[src/rtl/prog_loader_pkg.sv]
// Shared types and constants for the byte-stream program loader.
// Optional checksum checking is enabled by LOADER_CHECKSUM_EN.
package prog_loader_pkg;

    typedef enum logic [3:0] {
        ST_IDLE,
        ST_HDR,
        ST_LEN,
        ST_LO,
        ST_HI,
        ST_WRITE,
        ST_CSUM,
        ST_DONE,
        ST_ERR
    } state_t;

    localparam logic [7:0] HDR_BYTE_DEF = 8'hA5;
    localparam logic [7:0] HI_RSVD_MASK = 8'hFE;

endpackage

[src/rtl/loader_csum_acc.sv]
// 8-bit wrapping sum of accepted frame bytes.
// Instantiated by prog_loader only when LOADER_CHECKSUM_EN is defined.
module loader_csum_acc (
    input  logic       clk,
    input  logic       reset,
    input  logic       clr,
    input  logic       en,
    input  logic [7:0] data,
    output logic [7:0] sum
);

    always_ff @(posedge clk) begin
        if (reset || clr) begin
            sum <= '0;
        end else if (en) begin
            sum <= sum + data;
        end
    end

endmodule

[src/rtl/prog_loader.sv]
// Framed byte-stream loader writing 9-bit words into instruction memory.
// Define LOADER_CHECKSUM_EN to expect and verify a trailing CSUM byte.
module prog_loader
    import prog_loader_pkg::*;
#(
    parameter int         ADDR_W   = 8,
    parameter int         INSTR_W  = 9,
    parameter logic [7:0] HDR_BYTE = HDR_BYTE_DEF
) (
    input  logic               clk,
    input  logic               reset,
    input  logic               i_Start,
    input  logic               i_Valid,
    input  logic [7:0]         i_Data,
    output logic               o_Ready,
    output logic               o_WE,
    output logic [ADDR_W-1:0]  o_Address,
    output logic [INSTR_W-1:0] o_Instruction,
    output logic               o_CpuHold,
    output logic               o_Done,
    output logic               o_Error
);

    state_t            state_q;
    state_t            state_d;
    logic [ADDR_W-1:0] cnt_q;
    logic [7:0]        len_q;
    logic [7:0]        lo_q;
    logic              hi_q;
    logic              accept;
    logic              start_ev;
    logic              last_word;
    logic              hi_bad;

    assign accept   = i_Valid & o_Ready;
    assign start_ev = i_Start &
                      (state_q inside {ST_IDLE, ST_DONE, ST_ERR});
    assign hi_bad   = |(i_Data & HI_RSVD_MASK);
    // LEN=0 gives 0-1 = 255, so a 256-word frame ends at counter 255
    assign last_word = (8'(cnt_q) == (len_q - 8'd1));

`ifdef LOADER_CHECKSUM_EN
    logic [7:0] csum;
    logic       csum_ok;

    loader_csum_acc u_csum (
        .clk   (clk),
        .reset (reset),
        .clr   (start_ev),
        .en    (accept && (state_q inside {ST_LEN, ST_LO, ST_HI})),
        .data  (i_Data),
        .sum   (csum)
    );

    assign csum_ok = (i_Data == csum);
`endif

    always_ff @(posedge clk) begin
        if (reset) begin
            state_q <= ST_IDLE;
        end else begin
            state_q <= state_d;
        end
    end

    always_comb begin
        state_d = state_q;
        unique case (state_q)
            ST_IDLE: begin
                if (start_ev) state_d = ST_HDR;
            end
            ST_HDR: begin
                if (accept && i_Data == HDR_BYTE) state_d = ST_LEN;
            end
            ST_LEN: begin
                if (accept) state_d = ST_LO;
            end
            ST_LO: begin
                if (accept) state_d = ST_HI;
            end
            ST_HI: begin
                if (accept) state_d = hi_bad ? ST_ERR : ST_WRITE;
            end
            ST_WRITE: begin
`ifdef LOADER_CHECKSUM_EN
                state_d = last_word ? ST_CSUM : ST_LO;
`else
                state_d = last_word ? ST_DONE : ST_LO;
`endif
            end
`ifdef LOADER_CHECKSUM_EN
            ST_CSUM: begin
                if (accept) state_d = csum_ok ? ST_DONE : ST_ERR;
            end
`endif
            ST_DONE, ST_ERR: begin
                if (start_ev) state_d = ST_HDR;
            end
            default: state_d = ST_IDLE;
        endcase
    end

    always_comb begin
        o_Ready   = 1'b0;
        o_WE      = 1'b0;
        o_CpuHold = 1'b1;
        o_Done    = 1'b0;
        o_Error   = 1'b0;
        unique case (state_q)
            ST_IDLE: o_CpuHold = 1'b0;
            ST_HDR, ST_LEN, ST_LO, ST_HI, ST_CSUM: o_Ready = 1'b1;
            ST_WRITE: o_WE = 1'b1;
            ST_DONE: begin
                o_CpuHold = 1'b0;
                o_Done    = 1'b1;
            end
            ST_ERR: o_Error = 1'b1;
            default: ;
        endcase
    end

    always_ff @(posedge clk) begin
        if (reset) begin
            cnt_q <= '0;
            len_q <= '0;
            lo_q  <= '0;
            hi_q  <= 1'b0;
        end else begin
            if (start_ev) begin
                cnt_q <= '0;
            end else if (state_q == ST_WRITE && !last_word) begin
                cnt_q <= cnt_q + ADDR_W'(1);
            end
            if (accept && state_q == ST_LEN) len_q <= i_Data;
            if (accept && state_q == ST_LO)  lo_q  <= i_Data;
            if (accept && state_q == ST_HI)  hi_q  <= i_Data[0];
        end
    end

    assign o_Address     = cnt_q;
    assign o_Instruction = INSTR_W'({hi_q, lo_q});

endmodule

[config.mk]
export PLATFORM = asap7
export DESIGN_NAME = prog_loader
export DESIGN_NICKNAME = d
export VERILOG_FILES = /design/src/rtl/prog_loader_pkg.sv /design/src/rtl/loader_csum_acc.sv /design/src/rtl/prog_loader.sv
export SDC_FILE = /design/constraint.sdc
export NUM_CORES = 1
export LEC_CHECK = 0
export ABC_AREA = 1
export CORE_MARGIN = 1.2
export CORE_UTILIZATION = 30
export CORNER = BC
export CTS_CLUSTER_SIZE = 24
export DETAILED_ROUTE_END_ITERATION = 16
export DONT_BUFFER_PORTS = 1
export PLACE_DENSITY_LB_ADDON = 0.2
export SYNTH_ARGS = -nofsm -noshare
export SYNTH_HDL_FRONTEND = slang
export SYNTH_SLANG_ARGS = --single-unit
[constraint.sdc]
# times in ps, capacitances in fF
create_clock -name clk -period 250 [get_ports clk]
set_input_delay 0 -clock clk [delete_from_list [all_inputs] [get_ports clk]]
set_output_delay 0 -clock clk [all_outputs]
set_load 1 [all_outputs]
# After elaboration in Yosys (flattened, before gate mapping)
# Index checks and enable logic that the tools add are counted.
# totals
reg_bits	29
inputBits	12
out_inout_bits	22
wordCells	51
# op_classes
addsub	2
n_eq_ne	15
mux	13
bitwise_logic	2
reduce_logical	14
# op_table
op	n
4-bit two-way mux	6
4-bit case mux with 6 select lines	1
4-bit by 3-bit == test with 1-bit output (second input constant)	4
8-bit by 1-bit adder with 8-bit output (second input constant)	1
4-bit by 2-bit == test with 1-bit output (second input constant)	2
8-bit == test	1
8-bit == test (second input constant)	1
2-bit != test (second input constant)	4
8-bit by 1-bit subtractor with 8-bit output (second input constant)	1
7-bit OR reduction	1
1-bit logical AND	5
1-bit two-way mux	5
5-bit AND reduction	1
5-bit OR reduction	1
4-bit by 1-bit == test with 1-bit output (second input constant)	1
4-bit == test (second input constant)	1
4-bit zero test	1
2-bit OR reduction	2
3-bit two-way mux	1
3-bit nonzero test	1
3-bit OR reduction	1
1-bit bitwise AND	2
2-bit by 1-bit != test with 1-bit output (second input constant)	1
1-bit zero test	1

# Depth between registers and ports, before layout
# Gate-level depths: netlist (run 1).
# logic_depth
depth_word	7
mapped_depth	11
mapped_depth_nobuf	11

# Worst setup path after synthesis (run 1)
# No wires, ideal clock.
# synth_path
path_kind	reg-to-reg
from	reg len_q[0]
to	reg cnt_q[0], in the netlist o_Address[0]
setup_time_ps	13.1
arrival_time_ps	202.1
required_time_ps	236.9
setup_slack_ps	34.8
path_stages_with_launch	10
path_buffers	0
period_less_slack_ps	215.2
path_cell_list	DFFHQNx1 NAND2x1 NOR2x1 NAND2x1 NAND2x1 XOR2x2 NOR2x1 AOI21x1 NAND2x1 AOI21x1
# synth_via
elab_chain_len	4
# synth_rtl
item	line	text
start, declared	prog_loader.sv:27	logic [7:0] len_q;
start signal, assigned	prog_loader.sv:134	if (accept && state_q == ST_LEN) len_q <= i_Data;
8-bit by 1-bit subtractor with 8-bit output	prog_loader.sv:40	assign last_word = (8'(cnt_q) == (len_q - 8'd1));
8-bit == test	prog_loader.sv:40	
1-bit zero test	prog_loader.sv:131	end else if (state_q == ST_WRITE && !last_word) begin
1-bit logical AND	prog_loader.sv:131	
end signal, assigned	prog_loader.sv:132	cnt_q <= cnt_q + ADDR_W'(1);
end, declared	prog_loader.sv:26	logic [ADDR_W-1:0] cnt_q;
# No other way between the ends.
# A chain may end at the register's enable or synchronous reset.

# Worst setup path after layout (run 1)
# layout_path
from	reg state_q[1]
to	reg state_q[1]
# layout_via
elab_chain_len	7
elab_cells_between_ends	23
classes_between	13 x eq/ne; 2 x mux; 2 x bitwise; 6 x reduce/logical
# layout_rtl
item	line	text
start, declared	prog_loader.sv:24	state_t state_q;
start signal, assigned	prog_loader.sv:62	state_q <= state_d;
4-bit by 2-bit == test with 1-bit output (tied with other cells)	prog_loader.sv:109	unique case (state_q)
5-bit OR reduction *	prog_loader.sv:109	
1-bit two-way mux *	prog_loader.sv:109	
named net o_Ready	prog_loader.sv:15	output logic o_Ready,
1-bit bitwise AND *	prog_loader.sv:35	assign accept = i_Valid & o_Ready;
1-bit logical AND	prog_loader.sv:73	if (accept && i_Data == HDR_BYTE) state_d = ST_LEN;
2-bit != test (no source line)	n/a	
5-bit AND reduction (no source line) *	n/a	
# The timed path passes the listed nets; every way through them passes the cells marked *.

==> results.tsv, run 1 <==
metric	value	unit
ctsResizeCount	0	
floorplan.rows	37	
crit_type	reg2reg	
wirelength	570	microns
synth.net_count	282	
proportion_of_synthesized_chip_area_in_sequential_cells	27.2	%
start_util	30.8	%
ys_warn_count	1	
rr_endpoint	state_q[1]$_SDFFE_PP0P_	
post-cts-setup-buffer-count	0	
wire_per_inst	1.50	microns
max-slew-margin-rel	71.9	%
grt_start_max_net_pins	20	
drtAntennaViolNets	0	
initial_detailed_routing_violation_count	15	
outcome	finished clean	
detailroute.via_count	2090	
ys_ff_latch	29	
r2r-start	state_q[1]$_SDFFE_PP0P_	
floorplan.core_area	101	sq um
clk_pin_slew	22	ps
clockBufferDepth	2	
vdd_drop_max	0.00423	V
synth.top_cell.area_share	27.2	%
worstPathArrival	267	ps
synth_top_cell_by_area	DFFHQNx1_ASAP7_75t_R	
max-cap-violations	0	
synthesis.area_per_instance	0.115	sq um
remaining_drc_errors	0	
antenna_diode_count	0	
m4_wirelength	42	microns
clock_tree.root_cell	BUFx2_ASAP7_75t_R	
crit_path_end_kind	flop	
yosysMostFrequentCell	NAND2x1_ASAP7_75t_R	
power.internal	489	uW
grt_most_used_layer	M2	
worst-slew-pin-transition	90.0	ps
areaGrowthSynthToFinish	16.6	%
ys_dominant_reg_cell	DFFHQNx1_ASAP7_75t_R	
rsz0062_at_grt	no	
share_of_layout_cells_above_drive_strength_1	31.1	%
reg2regPathDepth	11	
worstHoldStart	reset	
m3_usage	9.10	%
grt-ovfl-total	0	
synth.cells.most_frequent	63 x NAND2x1_ASAP7_75t_R, 46 x INVx1_ASAP7_75t_R, 29 x DFFHQNx1_ASAP7_75t_R	
powerDensity	21800	nW/um^2
report.final.setup_viol	0	
sequentialPowerShare	29.1	%
fin_worst_skew	3.33	ps
cts_hold_repair.buffers	34	
fmaxAchievable	4.26	GHz
syn-cell-area	31.1	sq um
die_w	12.6	microns
ios	34	
switching_share	38.0	%
insertion_delay	38	ps
finalMaxSlewViolations	0	
ys_top_cells_by_area	DFFHQNx1_ASAP7_75t_R 27%, NAND2x1_ASAP7_75t_R 18%, XOR2x2_ASAP7_75t_R 7.7%, NOR2x1_ASAP7_75t_R 7.0%, INVx1_ASAP7_75t_R 6.5%	
synth_cell_type_count	28	
p_clk_share	25.7	%
cts_tree	done	
io_buffer_count	0	
cts.htree.levels	2	
wirelength_m2	231	microns
timing.final.hold_violations	0	
grt_use_m4	1.79	%
floorplan.die_area	158	sq um
postSynth.asyncResetShare	0	%
min_to	state_q[0]$_SDFFE_PP0P_	
first_global_vias	2116	
p_leak	0.0230	uW
fin_setup_tns	0	ps
global_route.usage.total	4.48	%
required	282	ps
worstPathMaxFanout	7	
p_comb_share	45.1	%
via_per_inst	5.51	
critical_path.startpoint_type	flop	
dp.final_hpwl	443	microns
synthesis.instances	270	
rrSetupSlack	15	ps
clock_sink_count	29	
use_m2	9.18	%
final_nets	316	
switching_pwr	300	uW
total_clock_buffers_created_by_cts	5	
grt_first_pass_wirelength	960	microns
detailed_routing_iteration_count_for_the_pre_antenna_repair_pass	4	
min_path_type	in2reg	
finalWeightedCongestion	0.524	
final_period_demand_of_the_worst_path	235	ps
holdWs	3.45	ps
fin_crit_sh	93.9	%
route.m3.wl	270	microns
die-height	12.6	microns
holdPathStages	5	
[worst max-delay path by stage]
stage	start	to	slack [ps]	cells after the start
2_1_floorplan	len_q[0]$_SDFFE_PP0P_	o_Address[0]$_SDFFE_PP0P_	35	9
3_3_place_gp	len_q[1]$_SDFFE_PP0P_	o_Address[7]$_SDFFE_PP0P_	20	8
3_5_place_dp	len_q[1]$_SDFFE_PP0P_	o_Address[1]$_SDFFE_PP0P_	17	8
4_1_cts	len_q[1]$_SDFFE_PP0P_	o_Address[7]$_SDFFE_PP0P_	15	10
5_1_grt	state_q[1]$_SDFFE_PP0P_	state_q[1]$_SDFFE_PP0P_	3	11
6_report	state_q[1]$_SDFFE_PP0P_	state_q[1]$_SDFFE_PP0P_	15	11
[area by class of cell]
type,instances,area [sq um]
inverters,50,2.25
repair buffers,36,2.65
multi-input cells,182,19.4
clock buffers,8,1.27
flip-flops and latches,29,8.46
well taps,74,2.16
fillers,533,64.6
[critical path, cell delays in order (launching register included)]
cell and delay (ps):
DFFHQNx1_ASAP7_75t_R 56, NAND2x1_ASAP7_75t_R 22, NAND2x1_ASAP7_75t_R 20, NAND2x2_ASAP7_75t_R 10
NAND2x1_ASAP7_75t_R 16, INVx1_ASAP7_75t_R 10, OAI22x1_ASAP7_75t_R 10, NOR2x1_ASAP7_75t_R 24
AO21x1_ASAP7_75t_R 23, BUFx2_ASAP7_75t_R 14, AOI21x1_ASAP7_75t_R 8, BUFx2_ASAP7_75t_R 14
[metal layers]
metal	vias to the layer above	part of all wire (%)
M1	907	-
M2	1087	41
M3	70	47
M4	24	7.4
M5	2	4.2
M6	0	0
M7	-	0
[sequential cells by signal (all words and copies together), names as in the netlist]
signal	cells
o_Address	8
state_q	4
len_q	8
lo_q	8
hi_q	1
[power by group through the flow]
stage | Clock [uW] | Sequential, uW | Combinational (uW)
5_1_grt | 211 | 232 | 376
3_5_place_dp | 0 | 237 | 337
4_1_cts | 205 | 230 | 360
6_report | 203 | 230 | 357
2_1_floorplan | 0 | 232 | 321
3_3_place_gp | 0 | 237 | 338
[cell usage in the layout (no fill, tap or decap), types with 3 or more instances in the layout]
cell                  netlist  routed
INVx2_ASAP7_75t_R           4       4
NOR2x1_ASAP7_75t_R         25      25
OR2x2_ASAP7_75t_R           3       3
AOI21x1_ASAP7_75t_R        16      16
OAI21x1_ASAP7_75t_R        10      10
AND3x1_ASAP7_75t_R          8       8
NAND3x1_ASAP7_75t_R         3       3
OA211x2_ASAP7_75t_R        17      17
DFFHQNx1_ASAP7_75t_R       29      29
INVx1_ASAP7_75t_R          46      46
NAND2x1_ASAP7_75t_R        63      63
BUFx2_ASAP7_75t_R           3      39
AND2x2_ASAP7_75t_R          4       4
XOR2x2_ASAP7_75t_R         15      15
[kinds of logic after synthesis]
family                 count (synthesis)  synth area share (%)
buffers and inverters                 59                  10.2
AND/OR/NAND/NOR                      116                  35.2
AO/OA/AOI/OAI                         49                  18.6
XOR/XNOR                              17                  8.78
flip-flops                            29                  27.2
[metrics by stage]
stage                     setup WS, ps  area (sq um)  instances  total power, uW  utilization (%)
after floorplan                   34.8          31.1        270              553                -
after global placement            20.1          32.5        337              575             32.2
after detailed placement          17.4          32.5        337              575             32.2
after CTS                         15.3          36.2        379              795             35.9
after global routing              3.38          36.2        379              819             35.9
final                             15.2          36.2        379              790             35.9
Power figures use the tool's default switching activity.
==> run 2: changes to the inputs <==
--- a/config.mk
+++ b/config.mk
@@ -6,6 +6,8 @@
 export NUM_CORES = 1
 export LEC_CHECK = 0
 export ABC_AREA = 1
+export CELL_PAD_IN_SITES_DETAIL_PLACEMENT = 0
+export CELL_PAD_IN_SITES_GLOBAL_PLACEMENT = 1
 export CORE_MARGIN = 1.2
 export CORE_UTILIZATION = 30
 export CORNER = BC
==> run 2 against run 1 <==
  * Flip-flop and latch count did not move
  * Cell count fell by 0.53%
  * Clock power is 18% lower
  * Critical path depth is 2 lower
  * Non-clock buffer count down 2
  * Combinational power shrank 2%
  * Clock skew shrank 0.34 ps
  * Global-route usage increased by 0.10 points
  * Critical path type unchanged
==> results.tsv, run 2 (synthesis results as in run 1) <==
metric	value	unit	change
fin_crit_sh	93.2	%	was 93.9%
layout.cells.non_filler	377		was 379
areaGrowthSynthToFinish	15.3	%	was 16.6%
floorplan.core_area	101	sq um	unchanged
clock_tree.root_cell	BUFx2_ASAP7_75t_R		unchanged
finalMaxSlewViolations	0		unchanged
detailed_routing_iteration_count_for_the_pre_antenna_repair_pass	3		was 4
clock_sink_count	29		unchanged
timing.final.hold_violations	0		unchanged
min_path_type	in2reg		unchanged
drtAntennaViolNets	0		unchanged
fin_worst_skew	2.99	ps	was 3.33 ps
post-route-worst-setup-slack	17.0	ps	was 15.2 ps
max-cap-violations	0		unchanged
share_of_layout_cells_above_drive_strength_1	30.7	%	was 31.1%
floorplan.die_area	158	sq um	unchanged
antenna_diode_count	0		unchanged
outcome	finished clean		unchanged
grt_first_pass_wirelength	959	microns	was 960 microns
powerDensity	20800	nW/um^2	was 21800 nW/um^2
io_buffer_count	0		unchanged
cts.htree.levels	2		unchanged
post-place-ws	23.3	ps	was 17.4 ps
worstPathArrival	259	ps	was 267 ps
clockBufferDepth	2		unchanged
crit_type	reg2reg		unchanged
final_common_cell	NAND2x1_ASAP7_75t_R		unchanged
fmaxAchievable	4.29	GHz	was 4.26 GHz
die-height	12.6	microns	unchanged
fin_setup_tns	0	ps	unchanged
report.final.setup_viol	0		unchanged
final_period_demand_of_the_worst_path	233	ps	was 235 ps
initial_detailed_routing_violation_count	34		was 15
wire_per_inst	1.51	microns	was 1.50 microns
finalWeightedCongestion	0.509		was 0.524
global_route.usage.total	4.58	%	was 4.48%
total_clock_buffers_created_by_cts	5		unchanged
max-slew-margin-rel	72.9	%	was 71.9%
worstPathMaxFanout	8		was 7
crit_path_end_kind	flop		unchanged
dp.final_hpwl	443	microns	about the same
ctsResizeCount	0		unchanged
first_global_vias	2026		was 2116
detailroute.via_count	2043		was 2090
insertion_delay	38	ps	about the same
ios	34		unchanged
grt-ovfl-total	0		unchanged
placed_cells	337		unchanged
critical_path.startpoint_type	flop		unchanged
layout_common_cells	63 x NAND2x1_ASAP7_75t_R, 46 x INVx1_ASAP7_75t_R, 37 x BUFx2_ASAP7_75t_R, 29 x DFFHQNx1_ASAP7_75t_R, 25 x NOR2x1_ASAP7_75t_R		was 63 x NAND2x1_ASAP7_75t_R, 46 x INVx1_ASAP7_75t_R, 39 x BUFx2_ASAP7_75t_R, 29 x DFFHQNx1_ASAP7_75t_R, 25 x NOR2x1_ASAP7_75t_R
vdd_drop_max	0.00483	V	was 0.00423 V
rsz0062_at_grt	no		unchanged
clk_pin_slew	25	ps	was 22 ps
final_nets	314		was 316
die_w	12.6	microns	unchanged
via_per_inst	5.42		was 5.51
remaining_drc_errors	0		unchanged
start_util	30.8	%	unchanged
required	276	ps	was 282 ps
worst-slew-pin-transition	86.8	ps	was 90.0 ps
cts_tree	done		unchanged
grt_start_max_net_pins	20		unchanged
p_leak	0.0226	uW	was 0.0230 uW
wirelength	569	microns	was 570 microns
floorplan.rows	37		unchanged
[run 2: cell types whose count changed in the layout (fill, tap and decap cells not counted), sizes merged]
cell,previous run,this run
BUF,44,41
INV,50,51
[run 2: per-layer routing]
| layer | GRT usage (%) | vias to the layer above | routed length, microns |
|---|---|---|---|
| M2 | 10.8 | 1057 | 263 |
| M3 | 8.29 | 68 | 246 |
| M7 | 0 | - | 0 |
| M1 | - | 903 | - |
| M4 | 2.33 | 15 | 45 |
| M5 | 1.06 | 0 | 13 |
| M6 | 0 | 0 | 0 |
[run 2: final cells by class]
| type | count | area [sq um] |
|---|---|---|
| well taps | 74 | 2.16 |
| flip-flops and latches | 29 | 8.46 |
| clock inverters | 1 | 0.0729 |
| repair buffers | 34 | 2.51 |
| fillers | 516 | 65.1 |
| inverters | 50 | 2.25 |
| multi-input cells | 182 | 19.4 |
| clock buffers | 7 | 0.919 |
[run 2: path summary, 6_finish.rpt]
check                                             start                   endpoint  slack (ps)  depth (start not counted)
worst max-delay path              len_q[0]$_SDFFE_PP0P_  o_Address[1]$_SDFFE_PP0P_          17                          9
worst min-delay path                              reset    state_q[1]$_SDFFE_PP0P_         0.8                          5
worst max register to register    len_q[0]$_SDFFE_PP0P_  o_Address[1]$_SDFFE_PP0P_          17                          9
worst min register to register  state_q[1]$_SDFFE_PP0P_    state_q[1]$_SDFFE_PP0P_          48                          1
[run 2: stage by stage]
stage | power, uW | instance area, sq um | util, % | hold WS [ps]
after floorplan | 553 | 31.1 | - | -4.74
final | 745 | 35.8 | 35.5 | 0.783
after detailed placement | 575 | 32.5 | 32.2 | -4.12
after CTS | 752 | 35.8 | 35.5 | 0.620
after global placement | 577 | 32.5 | 32.2 | -4.14
after global routing | 775 | 35.8 | 35.5 | 1.08
[run 2: timing repair]
action,CTS,global route
hold buffers,32,0
setup buffers,0,0
endpoints found under the hold margin,29,0
[run 2: where the power goes]
group | switching [uW] | internal (uW)
clock network | 73.8 | 91.7
logic | 206 | 144
registers | 22.5 | 207
[run 2: critical path, cell delays in order (launching register included)]
cell,delay [ps]
DFFHQNx1_ASAP7_75t_R,56
NAND2x1_ASAP7_75t_R,23
NOR2x1_ASAP7_75t_R,18
NAND2x1_ASAP7_75t_R,15
NAND2x1_ASAP7_75t_R,11
XOR2x2_ASAP7_75t_R,26
NOR2x1_ASAP7_75t_R,13
AOI21x1_ASAP7_75t_R,34
NAND2x1_ASAP7_75t_R,13
AOI21x1_ASAP7_75t_R,9
==> run 3: changes to the inputs <==
==> constraint.sdc (replaced) <==
# times in ps, capacitances in fF
create_clock -name clk -period 250 [get_ports clk]
set_input_delay 0 -clock clk [delete_from_list [all_inputs] [get_ports clk]]
set_output_delay 0 -clock clk [all_outputs]
set_load 5 [all_outputs]
==> run 3 against run 2 <==
  * Flip-flop and latch count unchanged
  * Wire length rose by 0.35%
  * Combinational power grew 10%
  * Critical path depth rose by 3
  * Global-route usage about the same
  * Clock skew decreased by 0.15 ps
  * Die area did not move
  * Final area is 1.4% higher
  * Core utilization rose by 0.49 points
  * Critical path type unchanged
  * Highest routed layer unchanged
==> results.tsv, run 3 (synthesis results as in run 1) <==
metric	value	unit	change
m4_wirelength	45	microns	unchanged
cts.htree.levels	2		unchanged
grt-ovfl-total	0		unchanged
cts_hold_repair.buffers	34		was 32
fin_setup_tns	0	ps	unchanged
floorplan.die_area	158	sq um	unchanged
layout_common_cells	63 x NAND2x1_ASAP7_75t_R, 46 x INVx1_ASAP7_75t_R, 39 x BUFx2_ASAP7_75t_R, 29 x DFFHQNx1_ASAP7_75t_R, 25 x NOR2x1_ASAP7_75t_R		was 63 x NAND2x1_ASAP7_75t_R, 46 x INVx1_ASAP7_75t_R, 37 x BUFx2_ASAP7_75t_R, 29 x DFFHQNx1_ASAP7_75t_R, 25 x NOR2x1_ASAP7_75t_R
max-cap-violations	0		unchanged
powerDensity	21400	nW/um^2	was 20800 nW/um^2
wire_per_inst	1.49	microns	was 1.51 microns
crit_type	reg2reg		unchanged
io_buffer_count	0		unchanged
vdd_drop_max	0.00553	V	was 0.00483 V
fmaxAchievable	4.20	GHz	was 4.29 GHz
floorplan.rows	37		unchanged
utilization	36.0	%	was 35.5%
wirelength_m2	267	microns	was 263 microns
critical_path.startpoint_type	flop		unchanged
holdPathStages	5		unchanged
timing.final.hold_violations	0		unchanged
design_power_total	776	uW	was 745 uW
drtAntennaViolNets	0		unchanged
global_route.usage.total	4.58	%	about the same
initial_detailed_routing_violation_count	35		was 34
insertion_delay	38	ps	about the same
die-height	12.6	microns	unchanged
clock_tree.root_cell	BUFx2_ASAP7_75t_R		unchanged
clock_sink_count	29		unchanged
final_nets	320		was 314
dp.final_hpwl	445	microns	was 443 microns
antenna_diode_count	0		unchanged
cts_tree	done		unchanged
report.final.setup_viol	0		unchanged
required	283	ps	was 276 ps
worst-slew-pin-transition	86.4	ps	was 86.8 ps
start_util	30.8	%	unchanged
via_per_inst	5.38		was 5.42
route.m3.wl	247	microns	was 246 microns
total_clock_buffers_created_by_cts	5		unchanged
worstPathArrival	271	ps	was 259 ps
final_period_demand_of_the_worst_path	238	ps	was 233 ps
detailed_routing_iteration_count_for_the_pre_antenna_repair_pass	3		unchanged
fin_crit_sh	95.1	%	was 93.2%
min_to	state_q[0]$_SDFFE_PP0P_		was state_q[1]$_SDFFE_PP0P_
rsz0062_at_grt	no		unchanged
remaining_drc_errors	0		unchanged
placed_cells	341		was 337
rr_endpoint	state_q[1]$_SDFFE_PP0P_		was o_Address[1]$_SDFFE_PP0P_
reg2regPathDepth	12		was 9
final_common_cell	NAND2x1_ASAP7_75t_R		unchanged
maxUsedRoutingLayer	M5		unchanged
worstPathMaxFanout	7		was 8
max-slew-margin-rel	73.0	%	was 72.9%
die_w	12.6	microns	unchanged
r2r-start	state_q[2]$_SDFFE_PP0P_		was len_q[0]$_SDFFE_PP0P_
grt_start_max_net_pins	20		unchanged
finalMaxSlewViolations	0		unchanged
areaGrowthSynthToFinish	16.8	%	was 15.3%
rrSetupSlack	12	ps	was 17 ps
p_leak	0.0231	uW	was 0.0226 uW
fin_worst_skew	2.84	ps	was 2.99 ps
share_of_layout_cells_above_drive_strength_1	32.0	%	was 30.7%
detailroute.via_count	2059		was 2043
clk_pin_slew	24	ps	was 25 ps
finalWeightedCongestion	0.519		was 0.509
filler_cell_count	524		was 516
worstHoldStart	reset		unchanged
outcome	finished clean		unchanged
post-route-worst-setup-slack	12.2	ps	was 17.0 ps
clockBufferDepth	2		unchanged
floorplan.core_area	101	sq um	unchanged
post-place-ws	24.7	ps	was 23.3 ps
grt_first_pass_wirelength	959	microns	unchanged
ctsResizeCount	0		unchanged
min_path_type	in2reg		unchanged
ios	34		unchanged
layout.cells.non_filler	383		was 377
wirelength	571	microns	was 569 microns
crit_path_end_kind	flop		unchanged
first_global_vias	2039		was 2026
post-cts-setup-buffer-count	0		unchanged
## run 3: cell count changes in the layout (fill, tap and decap cells not counted)
| cell | before | now |
|---|---|---|
| BUFx3_ASAP7_75t_R | 2 | 6 |
| BUFx2_ASAP7_75t_R | 37 | 39 |
## run 3: cell type report
cell class | instances | area, sq um | share of cell area (%)
multi-input cells | 182 | 19.4 | 53.6
well taps | 74 | 2.16 | 5.94
clock inverters | 1 | 0.0729 | 0.201
flip-flops and latches | 29 | 8.46 | 23.3
repair buffers | 40 | 3.00 | 8.27
clock buffers | 7 | 0.919 | 2.53
inverters | 50 | 2.25 | 6.18
## run 3: worst max-delay path by stage
stage / endpoint / startpoint / slack (ps) / cells past startpoint
after detailed placement: o_Address[1]$_SDFFE_PP0P_ / len_q[0]$_SDFFE_PP0P_ / 25 / 9
final: state_q[1]$_SDFFE_PP0P_ / state_q[2]$_SDFFE_PP0P_ / 12 / 12
after global routing: state_q[1]$_SDFFE_PP0P_ / state_q[2]$_SDFFE_PP0P_ / 0.5 / 12
after floorplan: o_Address[0]$_SDFFE_PP0P_ / len_q[0]$_SDFFE_PP0P_ / 35 / 9
after global placement: o_Address[6]$_SDFFE_PP0P_ / len_q[0]$_SDFFE_PP0P_ / 26 / 9
after CTS: state_q[1]$_SDFFE_PP0P_ / state_q[2]$_SDFFE_PP0P_ / 11 / 12
## run 3: report_power, final
group | total [uW] | switching [uW] | leakage (uW) | internal, uW
registers | 226 | 19.3 | 0.00477 | 206
logic | 386 | 233 | 0.0176 | 153
clock network | 164 | 72.3 | 0.000810 | 91.6
total | 776 | 324 | 0.0231 | 451
## run 3: routing by layer
metal,vias to the layer above,GRT usage (%)
M3,60,8.25
M4,15,2.23
M1,915,-
M2,1069,11.1
M6,0,0
M5,0,0.860
M7,-,0
## run 3: critical path, cell delays in order, from the launching register on
cell and delay (ps):
DFFHQNx1_ASAP7_75t_R 50, NAND2x1_ASAP7_75t_R 17, INVx2_ASAP7_75t_R 13, NAND2x1_ASAP7_75t_R 15, NAND2x2_ASAP7_75t_R 15, NAND2x1_ASAP7_75t_R 19
INVx1_ASAP7_75t_R 10, OAI22x1_ASAP7_75t_R 11, NOR2x1_ASAP7_75t_R 24, AO21x1_ASAP7_75t_R 22, BUFx2_ASAP7_75t_R 14, AOI21x1_ASAP7_75t_R 8
BUFx2_ASAP7_75t_R 14
## run 3: metrics by stage
| step | hold slack (ps) | area, sq um |
|---|---|---|
| 3_5_place_dp | -4.10 | 32.8 |
| 6_report | 2.30 | 36.3 |
| 5_1_grt | 2.96 | 36.3 |
| 3_3_place_gp | -4.04 | 32.8 |
| 4_1_cts | 1.30 | 36.3 |
| 2_1_floorplan | -4.74 | 31.1 |
